File: src/rtl/btn_event.sv
// -----------------------------------------------------------------------------
// btn_event
//
// Button gesture decoder. Takes the debounced button level and turns it into
// single-clock event strobes: press, release, short press, long press,
// auto-repeat while held, and double click. All timing is counted in 1 ms
// `tick` periods, so nothing here depends on the clock frequency.
//
// Ports:
//   clk_100Mhz    in   system clock, rising edge
//   rst           in   asynchronous, active-high reset
//   tick          in   1 ms strobe, one clock wide
//   btn_db        in   debounced button level, 1 = pressed
//   held          out  registered copy of btn_db
//   press_pulse   out  strobe on every 0->1 edge of btn_db
//   release_pulse out  strobe on every 1->0 edge of btn_db
//   short_press   out  strobe for a completed short single press
//   long_press    out  strobe when a hold reaches LONG_MS ticks
//   repeat_pulse  out  strobe every REPEAT_MS ticks while held after long_press
//   double_click  out  strobe on a second press inside the DBL_MS window
//   state_dbg     out  current FSM state encoding (debug visibility)
//
// Handshake: there is no valid/ready traffic; every output is a registered,
// one-clock strobe (or level for held/state_dbg) with no back-pressure.
// -----------------------------------------------------------------------------
module btn_event #(
    parameter int LONG_MS   = 1000,
    parameter int REPEAT_MS = 200,
    parameter int DBL_MS    = 250
) (
    input  logic       clk_100Mhz,
    input  logic       rst,
    input  logic       tick,
    input  logic       btn_db,
    output logic       held,
    output logic       press_pulse,
    output logic       release_pulse,
    output logic       short_press,
    output logic       long_press,
    output logic       repeat_pulse,
    output logic       double_click,
    output logic [2:0] state_dbg
);

    typedef enum logic [2:0] {
        IDLE      = 3'd0,
        PRESSED   = 3'd1,
        LONG_HELD = 3'd2,
        WAIT_2ND  = 3'd3,
        HOLD2     = 3'd4
    } state_t;

    // Terminal counts: the event fires on the tick that finds cnt at N-1,
    // i.e. on the N-th tick after the counter was cleared.
    localparam logic [15:0] LONG_LAST = 16'(LONG_MS - 1);
    localparam logic [15:0] REP_LAST  = 16'(REPEAT_MS - 1);
    localparam logic [15:0] DBL_LAST  = 16'(DBL_MS - 1);

    state_t      state, state_nx;
    logic [15:0] cnt, cnt_nx;
    logic        btn_d;
    logic        rise, fall;
    logic        short_nx, long_nx, rep_nx, dbl_nx;

    assign rise      = btn_db & ~btn_d;
    assign fall      = ~btn_db & btn_d;
    assign held      = btn_d;
    assign state_dbg = state;

    // Next-state logic. Edges are tested before tick in every state, so an
    // edge arriving together with a tick takes its transition and the tick
    // is dropped. Every transition clears cnt.
    always_comb begin
        state_nx = state;
        cnt_nx   = cnt;
        short_nx = 1'b0;
        long_nx  = 1'b0;
        rep_nx   = 1'b0;
        dbl_nx   = 1'b0;
        case (state)
            IDLE: begin
                if (rise) begin
                    state_nx = PRESSED;
                    cnt_nx   = '0;
                end
            end
            PRESSED: begin
                if (fall) begin
                    state_nx = WAIT_2ND;
                    cnt_nx   = '0;
                end else if (tick) begin
                    if (cnt == LONG_LAST) begin
                        long_nx  = 1'b1;
                        state_nx = LONG_HELD;
                        cnt_nx   = '0;
                    end else begin
                        cnt_nx = cnt + 16'd1;
                    end
                end
            end
            LONG_HELD: begin
                // Release after a long press is silent apart from release_pulse.
                if (fall) begin
                    state_nx = IDLE;
                    cnt_nx   = '0;
                end else if (tick) begin
                    if (cnt == REP_LAST) begin
                        rep_nx = 1'b1;
                        cnt_nx = '0;
                    end else begin
                        cnt_nx = cnt + 16'd1;
                    end
                end
            end
            WAIT_2ND: begin
                // A short press is only reported once the double-click window
                // has expired without a second press.
                if (rise) begin
                    dbl_nx   = 1'b1;
                    state_nx = HOLD2;
                    cnt_nx   = '0;
                end else if (tick) begin
                    if (cnt == DBL_LAST) begin
                        short_nx = 1'b1;
                        state_nx = IDLE;
                        cnt_nx   = '0;
                    end else begin
                        cnt_nx = cnt + 16'd1;
                    end
                end
            end
            HOLD2: begin
                if (fall) begin
                    state_nx = IDLE;
                    cnt_nx   = '0;
                end
            end
            default: begin
                state_nx = IDLE;
                cnt_nx   = '0;
            end
        endcase
    end

    always_ff @(posedge clk_100Mhz or posedge rst) begin
        if (rst) begin
            state         <= IDLE;
            cnt           <= '0;
            btn_d         <= 1'b0;
            press_pulse   <= 1'b0;
            release_pulse <= 1'b0;
            short_press   <= 1'b0;
            long_press    <= 1'b0;
            repeat_pulse  <= 1'b0;
            double_click  <= 1'b0;
        end else begin
            state         <= state_nx;
            cnt           <= cnt_nx;
            btn_d         <= btn_db;
            press_pulse   <= rise;
            release_pulse <= fall;
            short_press   <= short_nx;
            long_press    <= long_nx;
            repeat_pulse  <= rep_nx;
            double_click  <= dbl_nx;
        end
    end

endmodule
File: config.mk
export PLATFORM = ihp-sg13g2
export DESIGN_NAME = btn_event
export DESIGN_NICKNAME = d
export VERILOG_FILES = /design/src/rtl/btn_event.sv
export SDC_FILE = /design/constraint.sdc
export NUM_CORES = 1
export LEC_CHECK = 0
export ABC_AREA = 1
export ABC_CLOCK_PERIOD_IN_PS = 1150
export BUFFER_PORTS_ARGS = -buffer_cell sg13g2_buf_4
export CORE_UTILIZATION = 45
export CTS_BUF_LIST = sg13g2_buf_4
export DETAILED_ROUTE_END_ITERATION = 8
export PLACE_DENSITY_LB_ADDON = 0.08
export SETUP_SLACK_MARGIN = 0.1
export SLEW_MARGIN = 10
export SYNTH_ARGS = -nofsm -noshare
export SYNTH_HDL_FRONTEND = slang
export SYNTH_SLANG_ARGS = --single-unit
File: constraint.sdc
create_clock -name clk_100Mhz -period 1.15 [get_ports clk_100Mhz]
set_input_delay 0.115 -clock clk_100Mhz [delete_from_list [all_inputs] [get_ports clk_100Mhz]]
set_output_delay 0.115 -clock clk_100Mhz [all_outputs]
set_load 0.01 [all_outputs]
==> Word-level counts from Yosys, hierarchy flattened <==
Index checks and enable logic that the tools add are counted.
{ "word_totals": {"mem_count": 0, "register_bits": 26, "mem_bits_rw": 0, "latch_bits": 0, "out_inout_bits": 10, "elab_cells": 68, "mem_bits_ro": 0} }
{ "op_classes": {"reduce_logical": 4, "magnitude_cmp": 0, "shifts": 0, "muxes": 35, "multipliers": 0, "n_div": 0, "bitwise_logic": 4, "eq_ne": 15, "addsub": 1} }
{ "ops": {"columns": ["op", "count"], "rows": [
  ["$mux 16", 11],
  ["$pmux 16 s5", 1],
  ["$eq 16x8->1 const B", 2],
  ["$mux 3", 8],
  ["$add 16x1->16 const B", 1],
  ["$eq 16x10->1 const B", 1],
  ["$ne 3x3->1 const B", 5],
  ["$mux 1", 14],
  ["$pmux 3 s4", 1],
  ["$eq 3x2->1 const B", 2],
  ["$reduce_and 6->1", 1],
  ["$reduce_and 5->1", 1],
  ["$ne 2x2->1 const B", 2],
  ["$eq 3x1->1 const B", 1],
  ["$eq 3x3->1 const B", 1],
  ["$logic_not 3->1", 1],
  ["$and 1x1->1", 2],
  ["$ne 2x1->1 const B", 1],
  ["$not 1->1", 2],
  ["$reduce_or 2->1", 1]
]} }

==> Logic depth before layout (Yosys ltp) <==
Gate-level depths: netlist of run 1.
{ "logic_depth": {"ltp_word": 5, "ltp_mapped": 12} }

==> Worst setup path after synthesis of run 1 <==
Ideal clock, no wire load.
{ "synth_timing": {"path_type": "register to register", "startpoint": "register btn_d, in the netlist held", "endpoint": "register state[0], in the netlist state_dbg[0]", "n_path_buf": 2, "path_slack_ns": -0.018, "setup_ns": 0.127, "arrival_ns": 1.041, "path_stages_with_launch": 11, "cell_sequence": "dfrbpq_1 -> nand2_2 -> nand4_1 -> buf_2 -> nand3_1 -> nand2_2 -> buf_8 -> nand2_2 -> nor2_2 -> nand2b_1 -> o21ai_1"} }
{ "synth_via": {"elab_chain_cells": 4, "elab_cells_between_ends": 13, "classes_between": "eq/ne: 6; mux: 3; bitwise: 3; reduce/logical: 1"} }
{ "synth_rtl": {"columns": ["element", "line", "text"], "rows": [
  ["start: declaration", "61", "logic btn_d;"],
  ["start signal: assignment", "159", "btn_d <= btn_db;"],
  ["$not 1->1", "65", "assign rise = btn_db & ~btn_d;"],
  ["$and 1x1->1", "65", null],
  ["$ne 3x3->1 (no source line), or another cell as far along", null, null],
  ["$reduce_and 6->1 (no source line) / $pmux 3 s4 (equally long branches)", null, null],
  ["end signal: assignment", "157", "state <= state_nx;"],
  ["end: declaration", "59", "state_t state, state_nx;"]
]} }
Parallel ways exist; a longest one is shown, timed or not.
A chain may end at the register's enable or synchronous reset.

==> Worst setup path in the final report of run 1 <==
{ "layout_timing": {"startpoint": "register btn_d, in the netlist held", "endpoint": "register cnt[3]"} }
{ "layout_via": {"elab_cells_between_ends": 13, "classes_between": "eq/ne: 5; mux: 4; bitwise: 3; reduce/logical: 1"} }
{ "layout_rtl": {"columns": ["element", "line", "text"], "rows": [
  ["$and 1x1->1 (*)", "66", "assign fall = ~btn_db & btn_d;"],
  ["net fall", "62", "logic rise, fall;"],
  ["$ne 3x3->1 (no source line), or another cell as far along", null, null],
  ["$reduce_and 5->1 (no source line) / $pmux 16 s5 (equally long branches)", null, null],
  ["end signal: assignment", "158", "cnt <= cnt_nx;"],
  ["end: declaration", "60", "logic [15:0] cnt, cnt_nx;"]
]} }
The timed path passes the listed nets; every way through them passes the cells marked *.

==> results of run 1 <==
-- synthesized netlist by cell type (all sizes together) --
master  number  area, sq um
nor4         2         21.8
nand2       28          221
nor2b        3         27.2
dfrbpq      26         1270
xnor2        2         29.0
nor2        26          207
nor3        14          134
o21ai       10         90.7
inv         27          158
and2         2         18.1
nand3b       1         12.7
a21oi       10         90.7
nand2b       7         63.5
nand3       20          181
buf          3         47.2
nand4        2         21.8
-- repair_timing --
item                       in CTS  in global routing
setup endpoints to repair      20                 21
setup buffers                  31                 11
gates resized for setup        22                 31
pin swaps                      23                 22
-- kinds of logic after synthesis --
family	Yosys count	synth area share (%)
XOR/XNOR	2	1.12
flip-flops	26	49.0
AO/OA/AOI/OAI	20	6.98
AND/OR/NAND/NOR	105	35.0
buffers and inverters	30	7.89
-- state kept, by name, indices dropped and copies added, names as in the netlist --
register and count:
short_press 1, double_click 1, held 1, cnt 16, release_pulse 1, press_pulse 1, long_press 1, repeat_pulse 1
state_dbg 3
-- how the worst max path moves through the flow --
stage	slack, ns	to	cells past startpoint
finish	-0.10	cnt[3]	11
detailed placement	-0.11	cnt[6]	8
floorplan	0.01	state_dbg[0]	11
global placement	-0.06	state_dbg[1]	9
CTS	0.001	cnt[4]	11
global route	-0.17	cnt[7]	11
-- per-layer routing --
layer   vias up  track usage (%)
Metal4        0            0.312
Metal2      712             17.5
Metal5        -                0
Metal3       92             9.79
Metal1      822                -
-- power breakdown --
part | internal (mW) | total (mW) | switching (mW)
clock network | 0.169 | 0.360 | 0.192
registers | 1.35 | 1.40 | 0.0525
logic | 0.670 | 1.37 | 0.695
total | 2.18 | 3.12 | 0.939
-- area by class of cell --
type                       instances  share of cell area [%]
timing repair buffer              99                    24.3
clock buffer                       5                    1.95
inverter                          27                    4.68
clock inverter                     3                   0.439
sequential                        26                    34.6
multi-input combinational        127                    34.1
==> report_table.html, run 1 <==
<table>
<tr><th>Metric</th><th>Value</th></tr>
<tr><th colspan="2">Routing</th></tr>
<tr><td>Metal3 wire length</td><td>2.31 mm</td></tr>
<tr><td>Final wirelength</td><td>6.02 mm</td></tr>
<tr><td>Metal4 Wirelength</td><td>574 um</td></tr>
<tr><td>Routed wire length per instance</td><td>21.0 um</td></tr>
<tr><td>Detailed-route via count</td><td>1626</td></tr>
<tr><td>Top sig layer</td><td>Metal4</td></tr>
<tr><td>Length of the first detailed-routing pass in iterations</td><td>4</td></tr>
<tr><td>Remaining DRCs</td><td>0</td></tr>
<tr><td>Detail-routed via count per cell</td><td>5.67</td></tr>
<tr><td>Detail Route Antenna Nets</td><td>0</td></tr>
<tr><td>Initial DRC Count</td><td>210</td></tr>
<tr><td>Metal2 wire length</td><td>3.14 mm</td></tr>
<tr><th colspan="2">Timing</th></tr>
<tr><td>Minimum hold slack</td><td>0.0265 ns</td></tr>
<tr><td>Total count of max-transition violations in the final report</td><td>0</td></tr>
<tr><td>Max-fanout violation count</td><td>0</td></tr>
<tr><td>Actual slew at the worst max-slew pin</td><td>0.232 ns</td></tr>
<tr><td>Final-report setup violation count</td><td>18</td></tr>
<tr><td>Unrepaired setup endpoints after global routing</td><td>true</td></tr>
<tr><td>Final Hold Viols</td><td>0</td></tr>
<tr><td>Max-slew headroom</td><td>90.7%</td></tr>
<tr><td>Final critical-path share of the clock period</td><td>109%</td></tr>
<tr><td>TNS Setup</td><td>-0.885 ns</td></tr>
<tr><td>Final clock skew</td><td>0.00559 ns</td></tr>
<tr><td>Maximum clock frequency</td><td>0.798 GHz</td></tr>
<tr><td>Crit path setup slack, layout</td><td>-0.103 ns</td></tr>
<tr><td>Minimum clock period</td><td>1.25 ns</td></tr>
<tr><th colspan="2">Place</th></tr>
<tr><td>Post-placement cell count</td><td>237</td></tr>
<tr><td>Port Buf Inserts</td><td>13</td></tr>
<tr><td>Routability congestion estimate</td><td>0.473</td></tr>
<tr><td>Estimated wirelength of the detail-placed design</td><td>3.84 mm</td></tr>
<tr><td>Pre-CTS setup slack</td><td>-0.110 ns</td></tr>
<tr><td>Area of placed instances</td><td>3090 sq um</td></tr>
<tr><th colspan="2">Critical path</th></tr>
<tr><td>Critical path arrival</td><td>1.33 ns</td></tr>
<tr><td>Crit-path leading delay family</td><td>simple AND/OR/NAND/NOR gates</td></tr>
<tr><td>Crit path cell chain</td><td>nand2_2, inv_2, nor2_2, nor2_2, nand3_1, nand2_2, buf_8, nand2_2, nor2_2, buf_1, nor3_2</td></tr>
<tr><td>CP max stage cell</td><td>dfrbpq_2</td></tr>
<tr><td>Origin of the critical flop-to-flop path</td><td>held</td></tr>
<tr><td>Worst-case reg-to-reg path depth</td><td>11</td></tr>
<tr><td>Worst Path Class, Setup</td><td>flip-flop to flip-flop</td></tr>
<tr><td>Delay of the slowest cell on the worst path</td><td>0.24 ns</td></tr>
<tr><td>Worst reg2reg setup slack</td><td>-0.10 ns</td></tr>
<tr><td>Startpoint of the most critical setup path</td><td>held</td></tr>
<tr><td>Sort of element at the end of the critical path</td><td>flip-flop</td></tr>
<tr><td>End of the worst register-to-register path</td><td>cnt[3]</td></tr>
<tr><td>Worst path required time</td><td>1.23 ns</td></tr>
<tr><td>Worst setup SP type</td><td>flip-flop</td></tr>
<tr><td>Buffering stage count on the worst path with inverters included</td><td>3</td></tr>
<tr><td>Worst-path maximum fanout</td><td>7</td></tr>
<tr><th colspan="2">Global routing</th></tr>
<tr><td>Global-route wire length before repair</td><td>9.03 mm</td></tr>
<tr><td>Vias in the first global route</td><td>1502</td></tr>
<tr><td>Total routing resource utilization after global routing</td><td>6.64%</td></tr>
<tr><td>GR Overflow Total</td><td>0</td></tr>
<tr><td>Maximum number of pins on one net before global-route repair</td><td>9</td></tr>
<tr><td>Antenna violations before repair</td><td>0</td></tr>
<tr><th colspan="2">CTS</th></tr>
<tr><td>CTS H-tree depth</td><td>2</td></tr>
<tr><td>Number of buffers inserted during clock tree synthesis</td><td>5</td></tr>
<tr><td>CTS root buffer</td><td>buf_4</td></tr>
<tr><td>CTS max path bufs</td><td>2</td></tr>
<tr><td>Worst-Skew Late Latency</td><td>0.20 ns</td></tr>
<tr><td>Clock tree from TritonCTS</td><td>built</td></tr>
<tr><td>Number of buffers added to fix hold violations after cts</td><td>0</td></tr>
<tr><td>Total clock sinks</td><td>26</td></tr>
<tr><td>Clk slew on worst S/H paths</td><td>0.05 ns</td></tr>
<tr><th colspan="2">Die</th></tr>
<tr><td>DIE AREA</td><td>12300 sq um</td></tr>
<tr><td>Die width</td><td>111 um</td></tr>
<tr><td>Row count</td><td>19</td></tr>
<tr><td>Height of the die</td><td>111 um</td></tr>
<tr><td>Area of the placeable core</td><td>5410 sq um</td></tr>
<tr><td># Taps</td><td>0</td></tr>
<tr><td>Initial core utilization</td><td>48.0%</td></tr>
<tr><td>Boundary pin count</td><td>14</td></tr>
<tr><th colspan="2">Finish</th></tr>
<tr><td>Final cell count without fillers</td><td>287</td></tr>
<tr><td>Number of antenna repair diodes</td><td>0</td></tr>
<tr><td>Commonest non-fill, non-tap cell in the layout</td><td>buf_1</td></tr>
<tr><td>Multi-input gate area</td><td>1270 sq um</td></tr>
<tr><td>Share of final-layout standard cells stronger than drive strength 1</td><td>31.7%</td></tr>
<tr><td>Register area</td><td>1290 sq um</td></tr>
<tr><td>Final net count</td><td>290</td></tr>
<tr><td>Final core utilization</td><td>68.8%</td></tr>
<tr><td>Layout area overhead</td><td>43.3%</td></tr>
<tr><td>Top library cells by usage in the layout, fill and taps aside</td><td>71 x buf_1, 23 x inv_1, 20 x nand3_1</td></tr>
<tr><td>Fill cell count</td><td>279</td></tr>
<tr><td>Summed area of non-filler cells in the final layout</td><td>3720 sq um</td></tr>
<tr><th colspan="2">Synth</th></tr>
<tr><td>Post-synthesis average cell area</td><td>14.2 sq um</td></tr>
<tr><td>YS warnings</td><td>1</td></tr>
<tr><td>Post-synthesis register bit count</td><td>26</td></tr>
<tr><td>Synth cell types</td><td>23</td></tr>
<tr><td>Mapped Cells</td><td>183</td></tr>
<tr><td>Sequential area share after synthesis</td><td>49.0%</td></tr>
<tr><td>Synthesized Nets</td><td>187</td></tr>
<tr><td>Syn Std Cell Area</td><td>2600 sq um</td></tr>
<tr><th colspan="2">Power</th></tr>
<tr><td>Worst supply voltage drop on vdd</td><td>11.4 mV</td></tr>
<tr><td>Ratio of total power to cell area</td><td>839 nW/um^2</td></tr>
<tr><td>Design Power</td><td>3.12 mW</td></tr>
<tr><td>Static Leak</td><td>125 nW</td></tr>
<tr><th colspan="2">Worst hold path</th></tr>
<tr><td>Hold-critical path endpoint</td><td>held</td></tr>
<tr><td>Worst Hold Depth</td><td>1</td></tr>
<tr><td>Launch instance of the worst min-delay path</td><td>btn_db</td></tr>
<tr><td>Class of the tightest hold or removal check</td><td>input pin to flip-flop</td></tr>
<tr><th colspan="2">Status</th></tr>
<tr><td>Status</td><td>finished with violations</td></tr>
<tr><td>Violated checks</td><td>setup timing</td></tr>
<tr><th colspan="2">Job</th></tr>
<tr><td>Total of max-cap violations</td><td>0</td></tr>
</table>
Note: power is estimated with default switching activity, not from simulation.
==> run 2: changes to the inputs <==
--- a/config.mk
+++ b/config.mk
@@ -6,12 +6,12 @@
 export NUM_CORES = 1
 export LEC_CHECK = 0
 export ABC_AREA = 1
-export ABC_CLOCK_PERIOD_IN_PS = 1150
 export BUFFER_PORTS_ARGS = -buffer_cell sg13g2_buf_4
-export CORE_UTILIZATION = 45
+export CORE_UTILIZATION = 54
 export CTS_BUF_LIST = sg13g2_buf_4
 export DETAILED_ROUTE_END_ITERATION = 8
 export PLACE_DENSITY_LB_ADDON = 0.08
+export REMOVE_ABC_BUFFERS = 1
 export SETUP_SLACK_MARGIN = 0.1
 export SLEW_MARGIN = 10
 export SYNTH_ARGS = -nofsm -noshare
==> run 2 against run 1 <==
  * The run still ends with setup timing unresolved
  * Sequential power hardly changed
  * Clock-buffer cell count stayed put
  * Core utilization up 12 points
  * Non-clock buffer count is 19 lower
  * Cell area fell by 4.5%
  * Sequential share of layout area is 1.8 points higher
  * Cell count is 7.0% lower
  * Combinational power shrank 11%
  * Critical path type unchanged
  * Largest cell class unchanged
  * Highest routed layer unchanged
==> report_table.html, run 2 (synthesis results as in run 1) <==
<table>
<tr><th>Metric</th><th>Value</th></tr>
<tr><th colspan="2">Status</th></tr>
<tr><td>Status</td><td>finished with violations</td></tr>
<tr><td>Violated checks</td><td>setup timing</td></tr>
<tr><th colspan="2">Global routing</th></tr>
<tr><td>Maximum number of pins on one net before global-route repair</td><td>9</td></tr>
<tr><td>GR Overflow Total</td><td>0</td></tr>
<tr><td>Total routing resource utilization after global routing</td><td>7.04%</td></tr>
<tr><td>Global-route wire length before repair</td><td>8.35 mm</td></tr>
<tr><td>Vias in the first global route</td><td>1391</td></tr>
<tr><td>Antenna violations before repair</td><td>0</td></tr>
<tr><th colspan="2">Timing</th></tr>
<tr><td>Max-slew headroom</td><td>91.1%</td></tr>
<tr><td>Minimum hold slack</td><td>0.0818 ns</td></tr>
<tr><td>Max-fanout violation count</td><td>0</td></tr>
<tr><td>Crit path setup slack, layout</td><td>-0.0813 ns</td></tr>
<tr><td>Total count of max-transition violations in the final report</td><td>0</td></tr>
<tr><td>Final clock skew</td><td>0.00325 ns</td></tr>
<tr><td>Maximum clock frequency</td><td>0.812 GHz</td></tr>
<tr><td>Final-report setup violation count</td><td>18</td></tr>
<tr><td>Unrepaired setup endpoints after global routing</td><td>true</td></tr>
<tr><td>Final Hold Viols</td><td>0</td></tr>
<tr><td>Actual slew at the worst max-slew pin</td><td>0.223 ns</td></tr>
<tr><td>Minimum clock period</td><td>1.23 ns</td></tr>
<tr><td>Final critical-path share of the clock period</td><td>107%</td></tr>
<tr><th colspan="2">Routing</th></tr>
<tr><td>Metal4 Wirelength</td><td>369 um</td></tr>
<tr><td>Detail Route Antenna Nets</td><td>0</td></tr>
<tr><td>Length of the first detailed-routing pass in iterations</td><td>4</td></tr>
<tr><td>Remaining DRCs</td><td>0</td></tr>
<tr><td>Metal3 wire length</td><td>2.20 mm</td></tr>
<tr><td>Final wirelength</td><td>5.40 mm</td></tr>
<tr><td>Initial DRC Count</td><td>88</td></tr>
<tr><td>Routed wire length per instance</td><td>20.2 um</td></tr>
<tr><td>Metal2 wire length</td><td>2.83 mm</td></tr>
<tr><td>Detail-routed via count per cell</td><td>5.57</td></tr>
<tr><td>Detailed-route via count</td><td>1486</td></tr>
<tr><th colspan="2">Die</th></tr>
<tr><td>Row count</td><td>17</td></tr>
<tr><td>Height of the die</td><td>104 um</td></tr>
<tr><td>Area of the placeable core</td><td>4410 sq um</td></tr>
<tr><td>DIE AREA</td><td>10900 sq um</td></tr>
<tr><td># Taps</td><td>0</td></tr>
<tr><td>Initial core utilization</td><td>58.9%</td></tr>
<tr><td>Boundary pin count</td><td>14</td></tr>
<tr><td>Die width</td><td>104 um</td></tr>
<tr><th colspan="2">Finish</th></tr>
<tr><td>Final cell count without fillers</td><td>267</td></tr>
<tr><td>Number of flip-flops under the largest register name</td><td>16</td></tr>
<tr><td>Number of antenna repair diodes</td><td>0</td></tr>
<tr><td>Layout area overhead</td><td>36.9%</td></tr>
<tr><td>Top library cells by usage in the layout, fill and taps aside</td><td>52 x buf_1, 22 x inv_1, 22 x buf_4</td></tr>
<tr><td>Final net count</td><td>271</td></tr>
<tr><td>Register bank with the most flops</td><td>cnt</td></tr>
<tr><td>Commonest non-fill, non-tap cell in the layout</td><td>buf_1</td></tr>
<tr><td>Fill cell count</td><td>170</td></tr>
<tr><td>Share of final-layout standard cells stronger than drive strength 1</td><td>31.5%</td></tr>
<tr><td>Summed area of non-filler cells in the final layout</td><td>3560 sq um</td></tr>
<tr><th colspan="2">Worst hold path</th></tr>
<tr><td>Hold-critical path endpoint</td><td>press_pulse</td></tr>
<tr><td>Class of the tightest hold or removal check</td><td>input pin to flip-flop</td></tr>
<tr><td>Launch instance of the worst min-delay path</td><td>btn_db</td></tr>
<tr><td>Worst Hold Depth</td><td>3</td></tr>
<tr><th colspan="2">Place</th></tr>
<tr><td>Routability congestion estimate</td><td>0.451</td></tr>
<tr><td>Pre-CTS setup slack</td><td>-0.0657 ns</td></tr>
<tr><td>Area of placed instances</td><td>3070 sq um</td></tr>
<tr><td>Post-placement cell count</td><td>234</td></tr>
<tr><td>Port Buf Inserts</td><td>13</td></tr>
<tr><td>Estimated wirelength of the detail-placed design</td><td>3.74 mm</td></tr>
<tr><th colspan="2">Critical path</th></tr>
<tr><td>Crit path cell chain</td><td>inv_2, nand2_2, nor2b_2, nor2_2, nand3_1, nand2_2, buf_2, nand3_1, buf_1, nor3_2, nor2_1</td></tr>
<tr><td>Critical path arrival</td><td>1.32 ns</td></tr>
<tr><td>Worst-path maximum fanout</td><td>5</td></tr>
<tr><td>Worst reg2reg setup slack</td><td>-0.08 ns</td></tr>
<tr><td>Sort of element at the end of the critical path</td><td>flip-flop</td></tr>
<tr><td>Buffering stage count on the worst path with inverters included</td><td>3</td></tr>
<tr><td>CP max stage cell</td><td>dfrbpq_2</td></tr>
<tr><td>Worst-case reg-to-reg path depth</td><td>11</td></tr>
<tr><td>Worst setup SP type</td><td>flip-flop</td></tr>
<tr><td>End of the worst register-to-register path</td><td>cnt[15]</td></tr>
<tr><td>Delay of the slowest cell on the worst path</td><td>0.22 ns</td></tr>
<tr><td>Worst path required time</td><td>1.24 ns</td></tr>
<tr><td>Worst Path Class, Setup</td><td>flip-flop to flip-flop</td></tr>
<tr><td>CP Depth</td><td>11</td></tr>
<tr><td>Crit-path leading delay family</td><td>simple AND/OR/NAND/NOR gates</td></tr>
<tr><td>Origin of the critical flop-to-flop path</td><td>held</td></tr>
<tr><th colspan="2">Power</th></tr>
<tr><td>Design Power</td><td>2.97 mW</td></tr>
<tr><td>Worst supply voltage drop on vdd</td><td>5.00 mV</td></tr>
<tr><td>Ratio of total power to cell area</td><td>836 nW/um^2</td></tr>
<tr><td>Static Leak</td><td>81.5 nW</td></tr>
<tr><th colspan="2">CTS</th></tr>
<tr><td>Clk slew on worst S/H paths</td><td>0.05 ns</td></tr>
<tr><td>Number of buffers inserted during clock tree synthesis</td><td>5</td></tr>
<tr><td>Total clock sinks</td><td>26</td></tr>
<tr><td>CTS H-tree depth</td><td>2</td></tr>
<tr><td>CTS max path bufs</td><td>2</td></tr>
<tr><td>CTS root buffer</td><td>buf_4</td></tr>
<tr><td>Worst-Skew Late Latency</td><td>0.20 ns</td></tr>
<tr><td>Clock tree from TritonCTS</td><td>built</td></tr>
<tr><th colspan="2">Job</th></tr>
<tr><td>Total of max-cap violations</td><td>0</td></tr>
</table>
run 2: area by class of cell:
class	instances	area, sq um	share of cell area [%]
clock buffer	5	72.6	2.04
inverter	27	163	4.59
clock inverter	2	10.9	0.306
sequential	26	1290	36.3
timing repair buffer	80	775	21.8
multi-input combinational	127	1240	34.9
run 2: metrics by stage:
stage                     setup TNS, ns  util (%)
after floorplan                   -1.92         -
after global placement          -0.0337      69.6
after detailed placement         -0.250      69.6
after CTS                       -0.0177      76.3
after global routing              -2.50      80.6
final                            -0.654      80.6
run 2: routing by layer:
metal   up-vias  GRT usage, %  share of wire [%]
Metal3       60          10.4                 41
Metal5        -             0                  0
Metal4        0         0.448                6.8
Metal1      780             -                  -
Metal2      646          18.4                 52
run 2: worst register-to-register path, delay by kind of cell (launching register included):
kind / cells / stage delay [ns]
simple gates: 8 / 0.66
buf+inv: 3 / 0.25
flops: 1 / 0.22
run 2: how the worst max path moves through the flow:
stage                       startpoint  slack, ns            to
final                             held      -0.08       cnt[15]
after global routing              held      -0.18  state_dbg[0]
after CTS                         held     -0.008       cnt[14]
after detailed placement          held      -0.07       cnt[15]
after global placement         cnt[12]      -0.02  state_dbg[1]
after floorplan           state_dbg[0]      -0.20        cnt[7]
run 2: power by group:
group | internal (mW) | total (mW) | switching, mW
clock network | 0.166 | 0.361 | 0.195
logic | 0.571 | 1.22 | 0.649
registers | 1.35 | 1.39 | 0.0463
total | 2.08 | 2.97 | 0.891
run 2: repair_timing:
action                     in CTS  in global routing
setup buffers                  14                 11
pin swaps                      12                 10
gates resized for setup        22                 22
setup endpoints to repair      19                 22
hold endpoints to repair        0                  1
hold buffers                    0                  1
==> run 3: changes to the inputs <==
--- a/config.mk
+++ b/config.mk
@@ -7,7 +7,7 @@
 export LEC_CHECK = 0
 export ABC_AREA = 1
 export BUFFER_PORTS_ARGS = -buffer_cell sg13g2_buf_4
-export CORE_UTILIZATION = 54
+export CORE_UTILIZATION = 55
 export CTS_BUF_LIST = sg13g2_buf_4
 export DETAILED_ROUTE_END_ITERATION = 8
 export PLACE_DENSITY_LB_ADDON = 0.08
==> constraint.sdc (replaced) <==
create_clock -name clk_100Mhz -period 1.6 [get_ports clk_100Mhz]
set_input_delay 0.16 -clock clk_100Mhz [delete_from_list [all_inputs] [get_ports clk_100Mhz]]
set_output_delay 0.16 -clock clk_100Mhz [all_outputs]
set_load 0.01 [all_outputs]
==> run 3 against run 2 <==
  * The run now ends clean
  * Global-route usage decreased by 0.68 points
  * Cell count decreased by 20%
  * Setup slack improved by 0.30 ns
  * Die area decreased by 1.2%
  * Sequential power decreased by 28%
  * Routed wire length decreased by 17%
  * Combinational power decreased by 53%
  * Clock power decreased by 27%
  * Critical endpoint is now cnt[14]
==> report_table.html, run 3 (synthesis results as in run 1) <==
<table>
<tr><th>Metric</th><th>Value</th></tr>
<tr><th colspan="2">Die</th></tr>
<tr><td>Boundary pin count</td><td>14</td></tr>
<tr><td>Area of the placeable core</td><td>4380 sq um</td></tr>
<tr><td>DIE AREA</td><td>10800 sq um</td></tr>
<tr><td>Die width</td><td>104 um</td></tr>
<tr><td>Initial core utilization</td><td>59.3%</td></tr>
<tr><td>Row count</td><td>17</td></tr>
<tr><td>Height of the die</td><td>104 um</td></tr>
<tr><td># Taps</td><td>0</td></tr>
<tr><th colspan="2">Power</th></tr>
<tr><td>Ratio of total power to cell area</td><td>628 nW/um^2</td></tr>
<tr><td>Static Leak</td><td>108 nW</td></tr>
<tr><td>Worst supply voltage drop on vdd</td><td>4.53 mV</td></tr>
<tr><th colspan="2">CTS</th></tr>
<tr><td>CTS root buffer</td><td>buf_4</td></tr>
<tr><td>Total clock sinks</td><td>26</td></tr>
<tr><td>CTS H-tree depth</td><td>2</td></tr>
<tr><td>CTS max path bufs</td><td>2</td></tr>
<tr><td>Number of buffers added to fix hold violations after cts</td><td>0</td></tr>
<tr><td>Number of buffers inserted during clock tree synthesis</td><td>5</td></tr>
<tr><td>Clk slew on worst S/H paths</td><td>0.05 ns</td></tr>
<tr><td>Clock tree from TritonCTS</td><td>built</td></tr>
<tr><td>Worst-Skew Late Latency</td><td>0.20 ns</td></tr>
<tr><th colspan="2">Timing</th></tr>
<tr><td>Max-slew headroom</td><td>90.5%</td></tr>
<tr><td>Minimum hold slack</td><td>0.0540 ns</td></tr>
<tr><td>Minimum clock period</td><td>1.38 ns</td></tr>
<tr><td>Final clock skew</td><td>0.00732 ns</td></tr>
<tr><td>Unrepaired setup endpoints after global routing</td><td>false</td></tr>
<tr><td>Actual slew at the worst max-slew pin</td><td>0.239 ns</td></tr>
<tr><td>Final critical-path share of the clock period</td><td>86.1%</td></tr>
<tr><td>Final-report setup violation count</td><td>0</td></tr>
<tr><td>Maximum clock frequency</td><td>0.726 GHz</td></tr>
<tr><td>Max-fanout violation count</td><td>0</td></tr>
<tr><td>Total count of max-transition violations in the final report</td><td>0</td></tr>
<tr><td>Final Hold Viols</td><td>0</td></tr>
<tr><td>TNS Setup</td><td>0 ns</td></tr>
<tr><th colspan="2">Critical path</th></tr>
<tr><td>Worst reg2reg setup slack</td><td>0.22 ns</td></tr>
<tr><td>Worst setup SP type</td><td>flip-flop</td></tr>
<tr><td>End of the worst register-to-register path</td><td>cnt[14]</td></tr>
<tr><td>Origin of the critical flop-to-flop path</td><td>state_dbg[1]</td></tr>
<tr><td>Critical path arrival</td><td>1.46 ns</td></tr>
<tr><td>Worst-path maximum fanout</td><td>7</td></tr>
<tr><td>Worst Path Class, Setup</td><td>flip-flop to flip-flop</td></tr>
<tr><td>Worst-case reg-to-reg path depth</td><td>11</td></tr>
<tr><td>Worst path required time</td><td>1.68 ns</td></tr>
<tr><td>Sort of element at the end of the critical path</td><td>flip-flop</td></tr>
<tr><th colspan="2">Global routing</th></tr>
<tr><td>Total routing resource utilization after global routing</td><td>6.36%</td></tr>
<tr><td>Vias in the first global route</td><td>1290</td></tr>
<tr><td>Maximum number of pins on one net before global-route repair</td><td>9</td></tr>
<tr><td>GR Overflow Total</td><td>0</td></tr>
<tr><td>Antenna violations before repair</td><td>0</td></tr>
<tr><td>Global-route wire length before repair</td><td>7.50 mm</td></tr>
<tr><th colspan="2">Routing</th></tr>
<tr><td>Length of the first detailed-routing pass in iterations</td><td>4</td></tr>
<tr><td>Metal3 wire length</td><td>2.01 mm</td></tr>
<tr><td>Detailed-route via count</td><td>1273</td></tr>
<tr><td>Detail Route Antenna Nets</td><td>0</td></tr>
<tr><td>Routed wire length per instance</td><td>21.1 um</td></tr>
<tr><td>Final wirelength</td><td>4.50 mm</td></tr>
<tr><td>Initial DRC Count</td><td>67</td></tr>
<tr><td>Metal4 Wirelength</td><td>205 um</td></tr>
<tr><td>Remaining DRCs</td><td>0</td></tr>
<tr><td>Detail-routed via count per cell</td><td>5.98</td></tr>
<tr><td>Metal2 wire length</td><td>2.28 mm</td></tr>
<tr><th colspan="2">Finish</th></tr>
<tr><td>Fill cell count</td><td>210</td></tr>
<tr><td>Layout area overhead</td><td>12.5%</td></tr>
<tr><td>Share of final-layout standard cells stronger than drive strength 1</td><td>16.4%</td></tr>
<tr><td>Summed area of non-filler cells in the final layout</td><td>2920 sq um</td></tr>
<tr><td>Final net count</td><td>217</td></tr>
<tr><td>Top library cells by usage in the layout, fill and taps aside</td><td>26 x dfrbpq_1, 25 x inv_1, 22 x nand2_1</td></tr>
<tr><td>Number of flip-flops under the largest register name</td><td>16</td></tr>
<tr><td>Register bank with the most flops</td><td>cnt</td></tr>
<tr><td>Number of antenna repair diodes</td><td>0</td></tr>
<tr><td>Commonest non-fill, non-tap cell in the layout</td><td>dfrbpq_1</td></tr>
<tr><th colspan="2">Worst hold path</th></tr>
<tr><td>Worst Hold Depth</td><td>1</td></tr>
<tr><td>Launch instance of the worst min-delay path</td><td>btn_db</td></tr>
<tr><td>Class of the tightest hold or removal check</td><td>input pin to flip-flop</td></tr>
<tr><td>Hold-critical path endpoint</td><td>held</td></tr>
<tr><th colspan="2">Place</th></tr>
<tr><td>Area of placed instances</td><td>2790 sq um</td></tr>
<tr><td>Estimated wirelength of the detail-placed design</td><td>3.41 mm</td></tr>
<tr><td>Port Buf Inserts</td><td>13</td></tr>
<tr><td>Routability congestion estimate</td><td>0.455</td></tr>
<tr><th colspan="2">Job</th></tr>
<tr><td>Total of max-cap violations</td><td>0</td></tr>
<tr><th colspan="2">Status</th></tr>
<tr><td>Status</td><td>completed</td></tr>
</table>
## run 3: worst max path at each step
stage | slack (ns) | from | endpoint | cells past startpoint
6_report | 0.22 | state_dbg[1] | cnt[14] | 11
3_5_place_dp | 0.15 | state_dbg[1] | cnt[10] | 10
4_1_cts | 0.11 | held | cnt[14] | 11
5_1_grt | 0.1 | state_dbg[1] | cnt[14] | 11
2_1_floorplan | 0.25 | state_dbg[0] | cnt[7] | 8
3_3_place_gp | 0.25 | state_dbg[1] | cnt[15] | 10
## run 3: report_power, final
group	total, mW	internal (mW)	switching [mW]
Sequential	1.00	0.961	0.0414
Combinational	0.572	0.218	0.354
Clock	0.262	0.119	0.143
## run 3: critical path, stage by stage (launching register included)
cell and delay (ns):
dfrbpq_1 0.24, nor2_1 0.07, nand2_1 0.08, nor2_2 0.07
nor2_2 0.06, nand3_1 0.13, nand2_2 0.12, buf_2 0.14
nand3_1 0.15, nand2_1 0.07, nand2_1 0.06, nor2b_1 0.07
## run 3: repair_timing
item,in CTS,in global routing
resized for setup,0,2
setup buffers,0,6
setup endpoints to repair,0,16
## run 3: area by class of cell
type	instances	area [sq um]	area share, %
clock buffers	5	72.6	2.48
clock inverters	2	10.9	0.372
inverters	27	158	5.40
multi-input cells	127	1120	38.4
flip-flops and latches	26	1270	43.6
repair buffers	26	285	9.75
## run 3: per-layer routing
| metal | GRT usage, % | up-vias | part of all wire [%] |
|---|---|---|---|
| Metal5 | 0 | - | 0 |
| Metal4 | 0.364 | 0 | 4.6 |
| Metal3 | 10.1 | 36 | 45 |
| Metal2 | 15.7 | 565 | 51 |
| Metal1 | - | 672 | - |
## run 3: through the flow
| stage | instances | utilization, % | setup WS (ns) | total power, mW |
|---|---|---|---|---|
| finish | 213 | 66.7 | 0.223 | 1.84 |
| global route | 213 | 66.7 | 0.0970 | 1.93 |
| CTS | 207 | 65.6 | 0.107 | 1.81 |
| detailed placement | 200 | 63.7 | 0.148 | 1.55 |
| global placement | 200 | 63.7 | 0.246 | 1.55 |
| floorplan | 180 | - | 0.246 | 1.37 |
